### src/rtl/sfx_pkg.sv
// Shared definitions for the sound-effect sweep engine.
//   DIR_DOWN_HP / DIR_UP_HP : meaning of the per-channel dir bit
//   sfx_state_t             : sweep FSM state encoding
//   clog2_min1              : $clog2 that never returns less than 1 (port widths)
package sfx_pkg;

  // dir = 0: half-period shrinks (pitch rises); dir = 1: half-period grows (pitch falls)
  localparam logic DIR_DOWN_HP = 1'b0;
  localparam logic DIR_UP_HP   = 1'b1;

  typedef enum logic {
    ST_IDLE = 1'b0,
    ST_PLAY = 1'b1
  } sfx_state_t;

  function automatic int clog2_min1(input int n);
    return (n <= 1) ? 1 : $clog2(n);
  endfunction

endpackage

### src/rtl/sfx_pwm.sv
// Volume PWM stage for the sweep engine.
// A free-running counter (cleared only by reset) is compared against vol; the
// square wave is gated by that duty and by mute, then registered onto the pin.
// Ports:
//   CLK100MHZ  in   system clock
//   reset      in   synchronous active-high reset
//   sq         in   square wave from the sweep datapath
//   vol        in   duty numerator, vol / 2^PWM_W
//   mute       in   forces audio_out low
//   audio_out  out  registered PWM audio output (one cycle behind sq)
module sfx_pwm #(
  parameter int PWM_W = 4
) (
  input  logic             CLK100MHZ,
  input  logic             reset,
  input  logic             sq,
  input  logic [PWM_W-1:0] vol,
  input  logic             mute,
  output logic             audio_out
);

  logic [PWM_W-1:0] pwm_cnt;

  always_ff @(posedge CLK100MHZ) begin
    if (reset) begin
      pwm_cnt   <= '0;
      audio_out <= 1'b0;
    end else begin
      // wraps naturally modulo 2^PWM_W
      pwm_cnt   <= pwm_cnt + PWM_W'(1);
      audio_out <= sq & ~mute & (pwm_cnt < vol);
    end
  end

endmodule

### src/rtl/sfx_sweep_engine.sv
// Multi-channel square-wave pitch-sweep sound-effect generator.
// The highest-index triggered channel (with non-zero len) wins; a winner with
// an index >= the playing channel restarts the sweep, a lower one is ignored.
// Each toggle of the square wave moves the half-period by step (clamped to
// [MIN_HP, 2^CNT_W-1]) until len toggles have been produced.
// Ports:
//   CLK100MHZ  in   system clock
//   reset      in   synchronous active-high reset
//   trig       in   one-cycle start pulse per channel (higher index wins)
//   start_hp   in   per-channel initial half-period, channel c at [c*CNT_W +: CNT_W]
//   step       in   per-channel half-period change per toggle
//   dir        in   per-channel sweep direction (see sfx_pkg)
//   len        in   per-channel number of toggles, channel c at [c*LEN_W +: LEN_W]
//   vol        in   output duty while the square wave is high
//   mute       in   silences audio_out, sweep keeps running
//   audio_out  out  registered PWM audio output
//   busy       out  high while a sweep plays
//   active_ch  out  channel playing (holds last value when idle)
//   done       out  one-cycle pulse on natural completion of a sweep
module sfx_sweep_engine
  import sfx_pkg::*;
#(
  parameter int NUM_CH = 3,
  parameter int CNT_W  = 24,
  parameter int LEN_W  = 8,
  parameter int PWM_W  = 4,
  parameter int MIN_HP = 2,
  parameter int CH_W   = clog2_min1(NUM_CH)
) (
  input  logic                    CLK100MHZ,
  input  logic                    reset,
  input  logic [NUM_CH-1:0]       trig,
  input  logic [NUM_CH*CNT_W-1:0] start_hp,
  input  logic [NUM_CH*CNT_W-1:0] step,
  input  logic [NUM_CH-1:0]       dir,
  input  logic [NUM_CH*LEN_W-1:0] len,
  input  logic [PWM_W-1:0]        vol,
  input  logic                    mute,
  output logic                    audio_out,
  output logic                    busy,
  output logic [CH_W-1:0]         active_ch,
  output logic                    done
);

  localparam logic [CNT_W-1:0] MIN_HP_V = CNT_W'(MIN_HP);

  sfx_state_t state_q, state_d;

  logic [CNT_W-1:0] cnt;
  logic [CNT_W-1:0] hp;
  logic [CNT_W-1:0] step_q;
  logic             dir_q;
  logic [LEN_W-1:0] toggles_left;
  logic             sq;

  // ---------------- priority select ----------------
  logic             win_vld;
  logic [CH_W-1:0]  win_idx;
  logic [CNT_W-1:0] sel_start;
  logic [CNT_W-1:0] sel_step;
  logic             sel_dir;
  logic [LEN_W-1:0] sel_len;

  // Ascending scan: the last qualifying channel (highest index) wins.
  always_comb begin
    win_vld   = 1'b0;
    win_idx   = '0;
    sel_start = '0;
    sel_step  = '0;
    sel_dir   = DIR_DOWN_HP;
    sel_len   = '0;
    for (int c = 0; c < NUM_CH; c++) begin
      if (trig[c] && (len[c*LEN_W +: LEN_W] != '0)) begin
        win_vld   = 1'b1;
        win_idx   = CH_W'(c);
        sel_start = start_hp[c*CNT_W +: CNT_W];
        sel_step  = step[c*CNT_W +: CNT_W];
        sel_dir   = dir[c];
        sel_len   = len[c*LEN_W +: LEN_W];
      end
    end
  end

  // ---------------- FSM ----------------
  logic start_go;
  logic seg_end;
  logic finish;

  always_comb begin
    start_go = win_vld && ((state_q == ST_IDLE) || (win_idx >= active_ch));
    seg_end  = (state_q == ST_PLAY) && (cnt == hp - CNT_W'(1));
    finish   = seg_end && (toggles_left == LEN_W'(1));
    state_d  = state_q;
    if (start_go) begin
      state_d = ST_PLAY;   // a start on the completion edge wins over finishing
    end else if (finish) begin
      state_d = ST_IDLE;
    end
  end

  always_ff @(posedge CLK100MHZ) begin
    if (reset) state_q <= ST_IDLE;
    else       state_q <= state_d;
  end

  assign busy = (state_q == ST_PLAY);

  // ---------------- half-period update ----------------
  // Both paths work one bit wider so saturation is decided before any wrap.
  logic [CNT_W:0]   hp_sum;
  logic [CNT_W:0]   hp_floor;
  logic [CNT_W-1:0] hp_next;

  always_comb begin
    hp_sum   = {1'b0, hp} + {1'b0, step_q};
    hp_floor = {1'b0, step_q} + {1'b0, MIN_HP_V};
    if (dir_q == DIR_UP_HP) begin
      hp_next = hp_sum[CNT_W] ? '1 : hp_sum[CNT_W-1:0];
    end else begin
      hp_next = ({1'b0, hp} < hp_floor) ? MIN_HP_V : (hp - step_q);
    end
  end

  // ---------------- sweep datapath ----------------
  always_ff @(posedge CLK100MHZ) begin
    if (reset) begin
      cnt          <= '0;
      hp           <= '0;
      step_q       <= '0;
      dir_q        <= DIR_DOWN_HP;
      toggles_left <= '0;
      sq           <= 1'b0;
      active_ch    <= '0;
      done         <= 1'b0;
    end else begin
      done <= 1'b0;
      if (start_go) begin
        hp           <= (sel_start < MIN_HP_V) ? MIN_HP_V : sel_start;
        step_q       <= sel_step;
        dir_q        <= sel_dir;
        toggles_left <= sel_len;
        cnt          <= '0;
        sq           <= 1'b1;
        active_ch    <= win_idx;
      end else if (state_q == ST_PLAY) begin
        if (seg_end) begin
          cnt          <= '0;
          toggles_left <= toggles_left - LEN_W'(1);
          hp           <= hp_next;
          if (finish) begin
            sq   <= 1'b0;
            done <= 1'b1;
          end else begin
            sq <= ~sq;
          end
        end else begin
          cnt <= cnt + CNT_W'(1);
        end
      end
    end
  end

  // ---------------- volume PWM ----------------
  sfx_pwm #(
    .PWM_W(PWM_W)
  ) u_pwm (
    .CLK100MHZ(CLK100MHZ),
    .reset    (reset),
    .sq       (sq),
    .vol      (vol),
    .mute     (mute),
    .audio_out(audio_out)
  );

endmodule
### config.mk
export PLATFORM = asap7
export DESIGN_NAME = sfx_sweep_engine
export DESIGN_NICKNAME = d
export VERILOG_FILES = /design/src/rtl/sfx_pkg.sv /design/src/rtl/sfx_pwm.sv /design/src/rtl/sfx_sweep_engine.sv
export SDC_FILE = /design/constraint.sdc
export NUM_CORES = 1
export LEC_CHECK = 0
export BUFFER_PORTS_ARGS = -buffer_cell BUFx2_ASAP7_75t_R
export CAP_MARGIN = 20
export CORE_MARGIN = 1
export CORE_UTILIZATION = 40
export CORNER = TC
export CTS_CLUSTER_DIAMETER = 20
export DETAILED_ROUTE_END_ITERATION = 16
export MAX_ROUTING_LAYER = M5
export PLACE_DENSITY = 0.67
export SYNTH_ARGS = -nofsm -noshare
export SYNTH_HDL_FRONTEND = slang
export SYNTH_SLANG_ARGS = --single-unit
### constraint.sdc
# times in ps, capacitances in fF
create_clock -name CLK100MHZ -period 750 [get_ports CLK100MHZ]
set_clock_uncertainty 20 [all_clocks]
set_input_delay 112.5 -clock CLK100MHZ [delete_from_list [all_inputs] [get_ports CLK100MHZ]]
set_output_delay 112.5 -clock CLK100MHZ [all_outputs]
set_load 1 [all_outputs]
---- Word-level counts from Yosys, hierarchy flattened ----
Cells that the tools add are included.
word-level totals
  bits in registers ....................... 91
operators by class
  add/sub/neg operators ................... 7
  order comparisons ....................... 4
  eq/ne operators ......................... 2
  mux-type cells .......................... 35
  bitwise operators ....................... 6
  reductions and logical operators ........ 16
operators with widths
  cell                                                 number
  2-to-1 mux 24 bit                                    14
  2-to-1 mux 8 bit                                     6
  adder 24 x 2 -> 25 bit, second input constant        1
  adder 24 x 24 -> 25 bit                              1
  < comparator 24 x 25 -> 1 bit                        1
  adder 24 x 1 -> 24 bit, second input constant        1
  == test 24 bit                                       1
  < comparator 24 x 2 -> 1 bit, second input constant  1
  nonzero test 8 bit                                   3
  subtractor 24 x 1 -> 24 bit, second input constant   1
  subtractor 24 bit                                    1
  2-to-1 mux 1 bit                                     14
  == test 8 x 1 -> 1 bit, second input constant        1
  subtractor 8 x 1 -> 8 bit, second input constant     1
  logical AND 1 bit                                    6
  nonzero test 2 bit                                   3
  adder 4 x 1 -> 4 bit, second input constant          1
  < comparator 4 bit                                   1
  NOT 1 bit                                            4
  OR reduction 4 bit                                   1
  bitwise AND 1 bit                                    2
  greater-or-equal comparator 2 bit                    1
  2-to-1 mux 2 bit                                     1
  AND reduction 2 bit                                  1
  2 further kinds                                      2

---- Logic depth before layout (Yosys ltp) ----
Gate-level depths: netlist (run 1).
  depth in word-level cells ............... 9
  depth in mapped cells ................... 15
  depth with buffers taken out ............ 15

---- Cells and area by module ----
Synthesis (run 1) repeated with hierarchy kept, for this count alone.
unflattened totals
  cells, all modules ...................... 1337
  area, all modules ....................... 158.208 µm²
modules (own cells, without submodules)
  module            times used  cells an instance  area each (µm²)  seq. area each (µm²)
  sfx_sweep_engine  1           1314               154.971          25.078
  sfx_pwm           1           23                 3.237            1.458

---- Least setup slack after synthesis (run 1) ----
Ideal clock, no wire load.
  kind .................................... reg-to-reg
  start point ............................. register step_q[1]
  end point ............................... register hp[19]
  setup time .............................. 19.7 ps
  data arrival time ....................... 500.0 ps
  data required time ...................... 710.3 ps
  path slack .............................. 210.2 ps
  cell stages (with the launch flop) ...... 15
  path buffers ............................ 4
  path through ............................ DFFHQNx1 > BUFx2 > OR5x1 > BUFx2 > BUFx2 > OR4x1 > AOI22x1 > OAI21x1 > NOR3x1 > AND5x1 > AO211x2 > AO21x1 > BUFx2 > AND3x1 > OA31x2
on the way
  longest elaborated chain between the ends .. 7
  elaborated cells on any way between the ends .. 10
ends and longest elaborated chain
  what                           line                     RTL
  from (decl)                    sfx_sweep_engine.sv:51   logic [CNT_W-1:0] step_q;
  from (signal assigned)         sfx_sweep_engine.sv:139  step_q <= sel_step;
  adder 24 x 2 -> 25 bit         sfx_sweep_engine.sv:116  hp_floor = {1'b0, step_q} + {1'b0, MIN_HP_V};
  < comparator 24 x 25 -> 1 bit  sfx_sweep_engine.sv:120  hp_next = ({1'b0, hp} < hp_floor) ? MIN_HP_V : (hp - step_q);
  2-to-1 mux 24 bit              sfx_sweep_engine.sv:120
  2-to-1 mux 24 bit *            sfx_sweep_engine.sv:117  if (dir_q == DIR_UP_HP) begin
  2-to-1 mux 24 bit *            sfx_sweep_engine.sv:146  if (seg_end) begin
  2-to-1 mux 24 bit *            sfx_sweep_engine.sv:145  end else if (state_q == ST_PLAY) begin
  2-to-1 mux 24 bit *            sfx_sweep_engine.sv:137  if (start_go) begin
  to (signal assigned)           sfx_sweep_engine.sv:138  hp <= (sel_start < MIN_HP_V) ? MIN_HP_V : sel_start;
  to (signal assigned)           sfx_sweep_engine.sv:149  hp <= hp_next;
  to (decl)                      sfx_sweep_engine.sv:50   logic [CNT_W-1:0] hp;
Mark *: on every way between the ends. The rest lies on a longest branch, timed or not. The select of a mux whose other input is x is not followed.
A chain may end at the register's enable or synchronous reset.

---- Worst setup path after layout (run 1) ----
  start point ............................. register step_q[2]
  end point ............................... register hp[21]
Same word-level chain as after synthesis.

==> key figures, run 1 <==
Setup path
  • Critical path's largest stage delay: 109 ps
  • Worst Path Max Fanout: 21
  • Crit path DAT: 698 ps
  • Worst path top cell family by delay: compound AO/OA/AOI/OAI gates
  • Worst setup EP type: flip-flop
  • Slowest CP cell: OR5x1
  • Critical path type: flip-flop to flip-flop
  • Critical path cell sequence: OR5x1 -> OR3x1 -> OR5x1 -> XNOR2x2 -> OAI21x1 -> AO221x1 -> AO21x1 -> AO21x1 -> OA211x2 -> OA211x2
  • Req. time, crit path: 798 ps
  • CP Launch Type: flip-flop
  • Worst Path Buf+Inv: 0

Floorplan
  • Starting Density: 40.8%
  • FP Rows: 73
  • Die span in y: 22.0 um
  • Core region area: 393 sq um
  • Width of the chip: 22.0 um
  • Io pins: 186
  • Die area: 484 sq um

Clock network
  • Root buffer cell: BUFx4
  • Clock-pin slew on the worst setup and hold paths: 35 ps
  • Num CTS Buffers: 9
  • Worst-skew pair later-pin latency: 73 ps
  • Clk buf depth: 2
  • Post-CTS Hold Fix Bufs: 0
  • Htree depth: 3
  • CTS tree: done
  • # clock sinks: 91
  • Post_cts resized: 0
  • Setup bufs post-CTS: 0

GRT
  • Global-route wire length before repair: 6690 um
  • Grt ovf: 0
  • M2 usage: 25.5%
  • Pin count of the biggest net entering global routing: 54
  • M4 Use GR: 3.74%
  • GR M3 Demand/Resource: 22.0%
  • Via count of the first global-routing pass: 12.4k
  • Most Crowded Layer GR: M2
  • Global-route usage over all layers: 14.3%

Routing
  • Post-DRT Antenna Nets: 0
  • Final WL: 4500 um
  • Routed vias/inst: 8.50
  • Drt first-iter violations: 362
  • DRC viols: 0
  • Drt pass-1 iters: 4
  • Via count: 13.9k
  • WL per Instance: 2.76 um

Timing
  • Final Critical Period: 650 ps
  • Setup TNS: 0 ps
  • Final hold viol count: 0
  • RSZ-0062 raised after global routing: no
  • Final setup viols: 0
  • Fmax: 1540 MHz
  • Final Cycle Share: 86.6%
  • Count of final max-slew check failures: 0
  • Worst-Margin Slew: 199 ps
  • Slew headroom: 37.7%

Pwr
  • PD cells: 3740 nW/um^2
  • Lkg Pwr: 0.144 uW
  • Peak supply drop: 0.00122 V

Cells and area
  • Share of cells above drive strength 1: 46.9%
  • # diodes: 0
  • Final nets: 1663
  • P&R area growth vs syn: 9.13%
  • Core Util, Final: 44.5%

Synth
  • Most frequent cell after synthesis: BUFx2
  • Post-synthesis net count: 1551
  • Syn Inst Count: 1367
  • Synth async-reset ratio: 0%
  • Netlist cell types: 38
  • Largest family of logic cells by synthesized area: compound AO/OA/AOI/OAI gates
  • Mean Syn Cell Area: 0.117 sq um
  • Area share of the largest cell type after synthesis: 16.6%
  • XOR/XNOR Fraction of Synth Area: 12.7%
  • Post-synthesis adder-cell area fraction: 3.91%
  • Compound-Gate Fraction of Synth Area: 30.1%
  • Mapped Area: 160 sq um
  • Yosys warning total: 1
  • Main synth FF type: DFFHQNx1
  • Top post-synthesis cells by count: BUFx2, AO21x1, AND3x1, DFFHQNx1, XNOR2x2
  • Top cells by area, synth: DFFHQNx1, XNOR2x2, AO21x1, BUFx2, AND3x1
  • Yosys top cell by area: DFFHQNx1
  • Register area share after synthesis: 16.6%
  • Simple-gate share of the synthesized area: 29.4%
  • Number of synthesized register bits: 91

Placed design
  • Final GP Congestion: 0.703
  • DP Wirelength: 3580 um
  • Port bufs: 185

Run status
  • Status: complete, no violations

Job
  • Max-Cap Viols: 0

Min path
  • Hold crit path type: input port to flip-flop
[routing by layer]
layer	share of wire (%)	wire, um
M2	38	1700
M3	48	2140
M4	13	571
M5	1.9	84
M6	0	0
M7	0	0
[layout make-up]
| cell class | count | area [sq um] |
|---|---|---|
| Tap cell | 146 | 4.26 |
| Multi-Input combinational cell | 1082 | 122 |
| Clock buffer | 10 | 1.36 |
| Sequential cell | 91 | 26.5 |
| Timing Repair Buffer | 212 | 15.9 |
| Clock inverter | 6 | 1.18 |
| Inverter | 83 | 3.65 |
| Fill cell | 2013 | 218 |
[tightest hold or removal path: stages]
cell	delay, ps
BUFx2	13
OR4x1	14
INVx1	7
[registers in the layout, indices dropped and copies added (netlist names)]
| signal | count |
|---|---|
| u_pwm.audio_out | 1 |
| sq | 1 |
| cnt | 24 |
| hp | 24 |
| busy | 1 |
| toggles_left | 8 |
| active_ch | 2 |
| u_pwm.pwm_cnt | 4 |
| step_q | 24 |
| done | 1 |
| dir_q | 1 |
[metrics by stage]
step / power (uW) / instances / hold WS, ps / area [sq um] / setup slack, ps
final: 653 / 1630 / 31.7 / 175 / 100
after global routing: 672 / 1630 / 27.8 / 175 / 88.5
after CTS: 650 / 1630 / 29.8 / 175 / 108
after detailed placement: 548 / 1614 / 45.7 / 172 / 110
after global placement: 547 / 1614 / 44.7 / 172 / 112
after floorplan: 496 / 1367 / 41.3 / 160 / 210
[cell usage in the layout, fill, tap and decap left out, types with 9 or more instances in the layout]
master,n
AO221x1,51
AND3x1,91
BUFx4,9
OR2x2,79
MAJx2,43
AND4x1,25
NAND2x1,62
XNOR2x2,85
DFFHQNx1,91
XOR2x2,42
AOI21x1,12
NOR2x1,33
OA21x2,66
AND5x1,16
NAND3x1,13
AO32x1,14
BUFx3,26
AO21x1,99
BUFx2,185
OR4x1,23
INVx1,82
AOI22x1,12
OA211x2,68
OAI21x1,36
AND2x2,60
OR5x1,10
OR3x1,84
[power by group]
part	switching, uW	total [uW]	internal (uW)
sequential	25.4	182	157
clock	64.8	106	41.6
combinational	173	364	191
total	263	653	389
[worst paths after layout]
check	end	depth (start not counted)	slack (ps)	from
worst max-delay path	hp[21]	10	100	step_q[2]
worst min-delay path	u_pwm.audio_out	3	32	mute
worst max register to register	hp[21]	10	100	step_q[2]
worst min register to register	u_pwm.audio_out	2	44	sq
[cell families after synthesis]
family / after synthesis
AO/OA/AOI/OAI: 405
flip-flops: 91
adder cells (fa/ha/maj): 46
buffers and inverters: 194
XOR/XNOR: 127
AND/OR/NAND/NOR: 504
No activity file was read; power rests on OpenSTA's default activity.
==> inputs of run 2 (changes only) <==
--- a/config.mk
+++ b/config.mk
@@ -8,12 +8,12 @@
 export BUFFER_PORTS_ARGS = -buffer_cell BUFx2_ASAP7_75t_R
 export CAP_MARGIN = 20
 export CORE_MARGIN = 1
-export CORE_UTILIZATION = 40
+export CORE_UTILIZATION = 64
 export CORNER = TC
 export CTS_CLUSTER_DIAMETER = 20
 export DETAILED_ROUTE_END_ITERATION = 16
 export MAX_ROUTING_LAYER = M5
-export PLACE_DENSITY = 0.67
+export PLACE_DENSITY = 0.95
 export SYNTH_ARGS = -nofsm -noshare
 export SYNTH_HDL_FRONTEND = slang
 export SYNTH_SLANG_ARGS = --single-unit
==> key figures, run 2 (synthesis results as in run 1) <==
Setup path
  • Req. time, crit path: 797 ps (about the same)
  • Worst setup EP type: flip-flop
  • Reg-to-reg critical path startpoint: step_q[1]
  • R2r endpoint: hp[21]
  • Setup slack, reg-to-reg: 102 ps (about the same)
  • Register-to-Register Path Depth: 10 (unchanged)
  • Worst Path Max Fanout: 21 (unchanged)
  • Crit path DAT: 696 ps (-2 ps)
  • CP Launch Type: flip-flop
  • Critical path type: flip-flop to flip-flop

Floorplan
  • Die area: 317 sq um (-34%)
  • Die span in y: 17.8 um (-19%)
  • Core region area: 247 sq um (-37%)
  • FP Rows: 58 (-21%)
  • Starting Density: 64.8% (+24 points)
  • Io pins: 186 (unchanged)
  • Width of the chip: 17.8 um (-19%)

Routing
  • Post-DRT Antenna Nets: 0 (unchanged)
  • WL per Instance: 2.63 um (-4.6%)
  • Drt pass-1 iters: 4 (unchanged)
  • Routed vias/inst: 8.89 (+4.6%)
  • DRC viols: 0 (unchanged)
  • Drt first-iter violations: 509 (+41%)
  • Via count: 14.1k (+1.9%)
  • Final WL: 4180 um (-7.1%)

Min path
  • Hold Path Stages: 3 (unchanged)
  • Hold crit path type: input port to flip-flop
  • Min-delay src: mute
  • Min-Delay Endpoint: u_pwm.audio_out

Cells and area
  • Finished Cell Area: 173 sq um (-1.2%)
  • Fill cells: 1160 (-42%)
  • Top flop regs: cnt (24), hp (24), step_q (24)
  • Share of cells above drive strength 1: 46.5% (-0.43 points)
  • Core Util, Final: 69.9% (+25 points)
  • Commonest non-fill, non-tap cell in the layout: BUFx2
  • Final nets: 1651 (-0.72%)
  • Commonest non-fill, non-tap cells in the layout: BUFx2, AO21x1, AND3x1, DFFHQNx1, XNOR2x2
  • # diodes: 0 (unchanged)
  • P&R area growth vs syn: 7.78%
  • Non-filler instance count after layout: 1588 (-2.6%)

Placed design
  • Placed Area: 170 sq um (-1.1%)
  • DP Wirelength: 3270 um (-8.7%)
  • Final GP Congestion: 0.739 (+5.1%)
  • Post-Place Cells: 1572 (-2.6%)
  • Port bufs: 185 (unchanged)

Clock network
  • Htree depth: 3 (unchanged)
  • Clk buf depth: 2 (unchanged)
  • Root buffer cell: BUFx4
  • Setup bufs post-CTS: 0 (unchanged)
  • Clock-pin slew on the worst setup and hold paths: 35 ps (about the same)
  • Post_cts resized: 0 (unchanged)
  • CTS tree: done
  • Worst-skew pair later-pin latency: 72 ps (-2 ps)
  • # clock sinks: 91 (unchanged)
  • Num CTS Buffers: 9 (unchanged)
  • Post-CTS Hold Fix Bufs: 0 (unchanged)

GRT
  • Global-route wire length before repair: 6380 um (-4.6%)
  • Global-route usage over all layers: 20.0% (+5.7 points)
  • Via count of the first global-routing pass: 12.8k (+2.8%)
  • Pin count of the biggest net entering global routing: 64 (+19%)
  • Grt ovf: 0 (unchanged)

Pwr
  • Lkg Pwr: 0.142 uW (-1.3%)
  • PD cells: 3710 nW/um^2 (-0.71%)
  • Peak supply drop: 0.00125 V (+2.6%)

Timing
  • Slew headroom: 29.0% (-8.7 points)
  • Fmax: 1540 MHz (+0.21%)
  • Worst-Margin Slew: 227 ps (+27.7 ps)
  • RSZ-0062 raised after global routing: no
  • Setup TNS: 0 ps (unchanged)
  • Final setup viols: 0 (unchanged)
  • Count of final max-slew check failures: 0 (unchanged)
  • Final Cycle Share: 86.4% (-0.19 points)
  • Final hold viol count: 0 (unchanged)
  • Final Critical Period: 648 ps (-1.39 ps)

Run status
  • Status: complete, no violations

Job
  • Max-Cap Viols: 0 (unchanged)
run 2: layout make-up:
type / instances / area, sq um / share of cell area, %
inverter: 83 / 3.65 / 2.11
clock buffer: 9 / 0.919 / 0.532
clock inverter: 7 / 1.33 / 0.769
sequential: 91 / 26.5 / 15.4
tap: 116 / 3.38 / 1.96
multi-input combinational: 1082 / 122 / 70.6
timing repair buffer: 200 / 14.9 / 8.65
run 2: critical path: stages (launching register included):
cell and delay [ps]:
DFFHQNx1 97, OR5x1 107, OR3x1 53, OR5x1 61, XNOR2x2 37, OAI21x1 10, AO221x1 33, AO21x1 24
AO21x1 82, OA211x2 80, OA211x2 33
run 2: power breakdown:
| group | internal, uW | switching [uW] |
|---|---|---|
| combinational | 189 | 167 |
| clock | 30.1 | 65.0 |
| sequential | 157 | 31.6 |
| total | 376 | 264 |
run 2: through the flow:
stage / hold WS, ps / total power, uW / worst slack [ps]
3_3_place_gp: 45.7 / 537 / 118
2_1_floorplan: 41.3 / 496 / 210
5_1_grt: 31.6 / 653 / 92.7
6_report: 34.5 / 640 / 102
3_5_place_dp: 46.4 / 542 / 113
4_1_cts: 34.3 / 632 / 108
run 2: per-layer routing:
| layer | part of all wire (%) | global-route usage, % | up-vias | wire, um |
|---|---|---|---|---|
| M1 | - | - | 5192 | - |
| M2 | 32 | 34.6 | 7350 | 1340 |
| M3 | 47 | 30.8 | 1410 | 1980 |
| M4 | 17 | 5.72 | 167 | 713 |
| M5 | 3.3 | 3.61 | 0 | 139 |
| M6 | 0 | - | 0 | 0 |
| M7 | 0 | - | - | 0 |
run 2: worst max-delay path by stage:
stage,start,to,cells after the start
after floorplan,step_q[1],hp[19],14
after global placement,step_q[1],hp[21],10
after detailed placement,step_q[1],hp[21],10
after CTS,step_q[1],hp[21],10
after global routing,step_q[2],hp[21],10
final,step_q[1],hp[21],10
==> inputs of run 3 (changes only) <==
--- a/config.mk
+++ b/config.mk
@@ -14,6 +14,7 @@
 export DETAILED_ROUTE_END_ITERATION = 16
 export MAX_ROUTING_LAYER = M5
 export PLACE_DENSITY = 0.95
+export RECOVER_POWER = 100
 export SYNTH_ARGS = -nofsm -noshare
 export SYNTH_HDL_FRONTEND = slang
 export SYNTH_SLANG_ARGS = --single-unit
==> key figures, run 3 (synthesis results as in run 1) <==
Run status
  • Status: complete, but fails checks
  • Failing checks: max-slew violations

Setup path
  • Crit path DAT: 697 ps (+2 ps)
  • CP Launch Type: flip-flop
  • Worst setup EP type: flip-flop
  • Worst Path Max Fanout: 21 (unchanged)
  • Critical path type: flip-flop to flip-flop
  • Req. time, crit path: 796 ps (about the same)

Pwr
  • Combinational share of power: 55.7% (about the same)
  • Peak supply drop: 0.00125 V (about the same)
  • Total power: 640 uW (about the same)
  • Internal power: 376 uW (about the same)
  • Switching Fraction: 41.2% (about the same)
  • Lkg Pwr: 0.141 uW (-0.41%)
  • Switching power: 264 uW (about the same)
  • PD cells: 3720 nW/um^2 (+0.16%)
  • Clock share of power: 14.8% (about the same)
  • Sequential power share: 29.4% (about the same)

Clock network
  • Num CTS Buffers: 9 (unchanged)
  • # clock sinks: 91 (unchanged)
  • Worst-skew pair later-pin latency: 72 ps (about the same)
  • Clock-pin slew on the worst setup and hold paths: 35 ps (about the same)
  • Setup bufs post-CTS: 0 (unchanged)
  • Root buffer cell: BUFx4
  • Post_cts resized: 0 (unchanged)
  • Clk buf depth: 2 (unchanged)
  • Post-CTS Hold Fix Bufs: 0 (unchanged)
  • Htree depth: 3 (unchanged)
  • CTS tree: done

Routing
  • Drt pass-1 iters: 4 (unchanged)
  • Drt first-iter violations: 529 (+3.9%)
  • Final WL: 4200 um (+0.41%)
  • Post-DRT Antenna Nets: 0 (unchanged)
  • Routed vias/inst: 8.90 (about the same)
  • Via count: 14.1k (+0.057%)
  • WL per Instance: 2.64 um (+0.41%)
  • DRC viols: 0 (unchanged)

Placed design
  • Port bufs: 185 (unchanged)
  • Final GP Congestion: 0.739 (unchanged)
  • DP Wirelength: 3270 um (unchanged)

GRT
  • Global-route wire length before repair: 6380 um (unchanged)
  • Grt ovf: 0 (unchanged)
  • Via count of the first global-routing pass: 12.8k (unchanged)
  • Pin count of the biggest net entering global routing: 64 (unchanged)
  • Global-route usage over all layers: 20.0% (unchanged)

Cells and area
  • # diodes: 0 (unchanged)
  • Commonest non-fill, non-tap cells in the layout: BUFx2, AO21x1, AND3x1, DFFHQNx1, XNOR2x2
  • Share of cells above drive strength 1: 46.4% (-0.068 points)
  • P&R area growth vs syn: 7.64%
  • Commonest non-fill, non-tap cell in the layout: BUFx2
  • Final nets: 1651 (unchanged)
  • Top flop regs: cnt (24), hp (24), step_q (24)

Floorplan
  • Io pins: 186 (unchanged)
  • Starting Density: 64.8% (unchanged)
  • Die area: 317 sq um (unchanged)
  • Core region area: 247 sq um (unchanged)
  • Width of the chip: 17.8 um (unchanged)
  • FP Rows: 58 (unchanged)
  • Die span in y: 17.8 um (unchanged)

Timing
  • Slew headroom: -32.9% (-62 points)
  • Final Critical Period: 651 ps (+2.66 ps)
  • Final hold viol count: 0 (unchanged)
  • Fmax: 1540 MHz (-0.41%)
  • Count of final max-slew check failures: 64 (+64)
  • Worst-Margin Slew: 425 ps (+198 ps)
  • Final setup viols: 0 (unchanged)
  • Final Cycle Share: 86.8% (+0.36 points)
  • RSZ-0062 raised after global routing: no
  • Setup TNS: 0 ps (unchanged)

Job
  • Max-Cap Viols: 0 (unchanged)

Min path
  • Hold crit path type: input port to flip-flop
## run 3: layout make-up
cell class              count  area, sq um
flip-flops and latches     91         26.5
fillers                  1166         74.6
well taps                 116         3.38
clock inverters             7         1.33
repair buffers            200         14.7
clock buffers               9        0.919
multi-input cells        1082          122
inverters                  83         3.63
## run 3: path summary, 6_finish.rpt
kind | from | end | slack, ps | cells past startpoint
max | step_q[2] | hp[21] | 99 | 10
min | mute | u_pwm.audio_out | 34 | 3
max reg2reg | step_q[2] | hp[21] | 99 | 10
min reg2reg | sq | u_pwm.audio_out | 44 | 2
## run 3: metal layers
metal  up-vias  wire (um)  track usage, %  share of wire (%)
M6           0          0               -                  0
M2        7403       1370            34.6                 33
M3        1366       2000            30.8                 48
M7           -          0               -                  0
M5           0        133            3.61                3.2
M4         166        688            5.72                 16
M1        5192          -               -                  -
## run 3: power by group through the flow
| stage | Sequential, uW | Clock, uW | Combinational, uW |
|---|---|---|---|
| detailed placement | 193 | 0 | 349 |
| CTS | 187 | 94.5 | 350 |
| finish | 188 | 95.0 | 357 |
| global route | 189 | 98.9 | 365 |
| global placement | 193 | 0 | 344 |
| floorplan | 172 | 0 | 325 |
## run 3: worst max-delay path, stage by stage (launching register included)
cell and delay (ps):
DFFHQNx1 94, OR5x1 109, OR3x1 53, OR5x1 62
XNOR2x2 38, OAI21x1 10, AO221x1 33, AO21x1 24
AO21x1 83, OA211x2 80, OA211x2 33
## run 3: metrics by stage
stage	setup slack [ps]	area [sq um]	util, %	instances	hold WS (ps)
floorplan	210	160	-	1367	41.3
global placement	118	170	69.0	1572	45.7
detailed placement	113	170	69.0	1572	46.4
CTS	108	173	69.9	1588	34.3
global route	91.3	172	69.8	1588	31.6
finish	99.0	172	69.8	1588	34.2
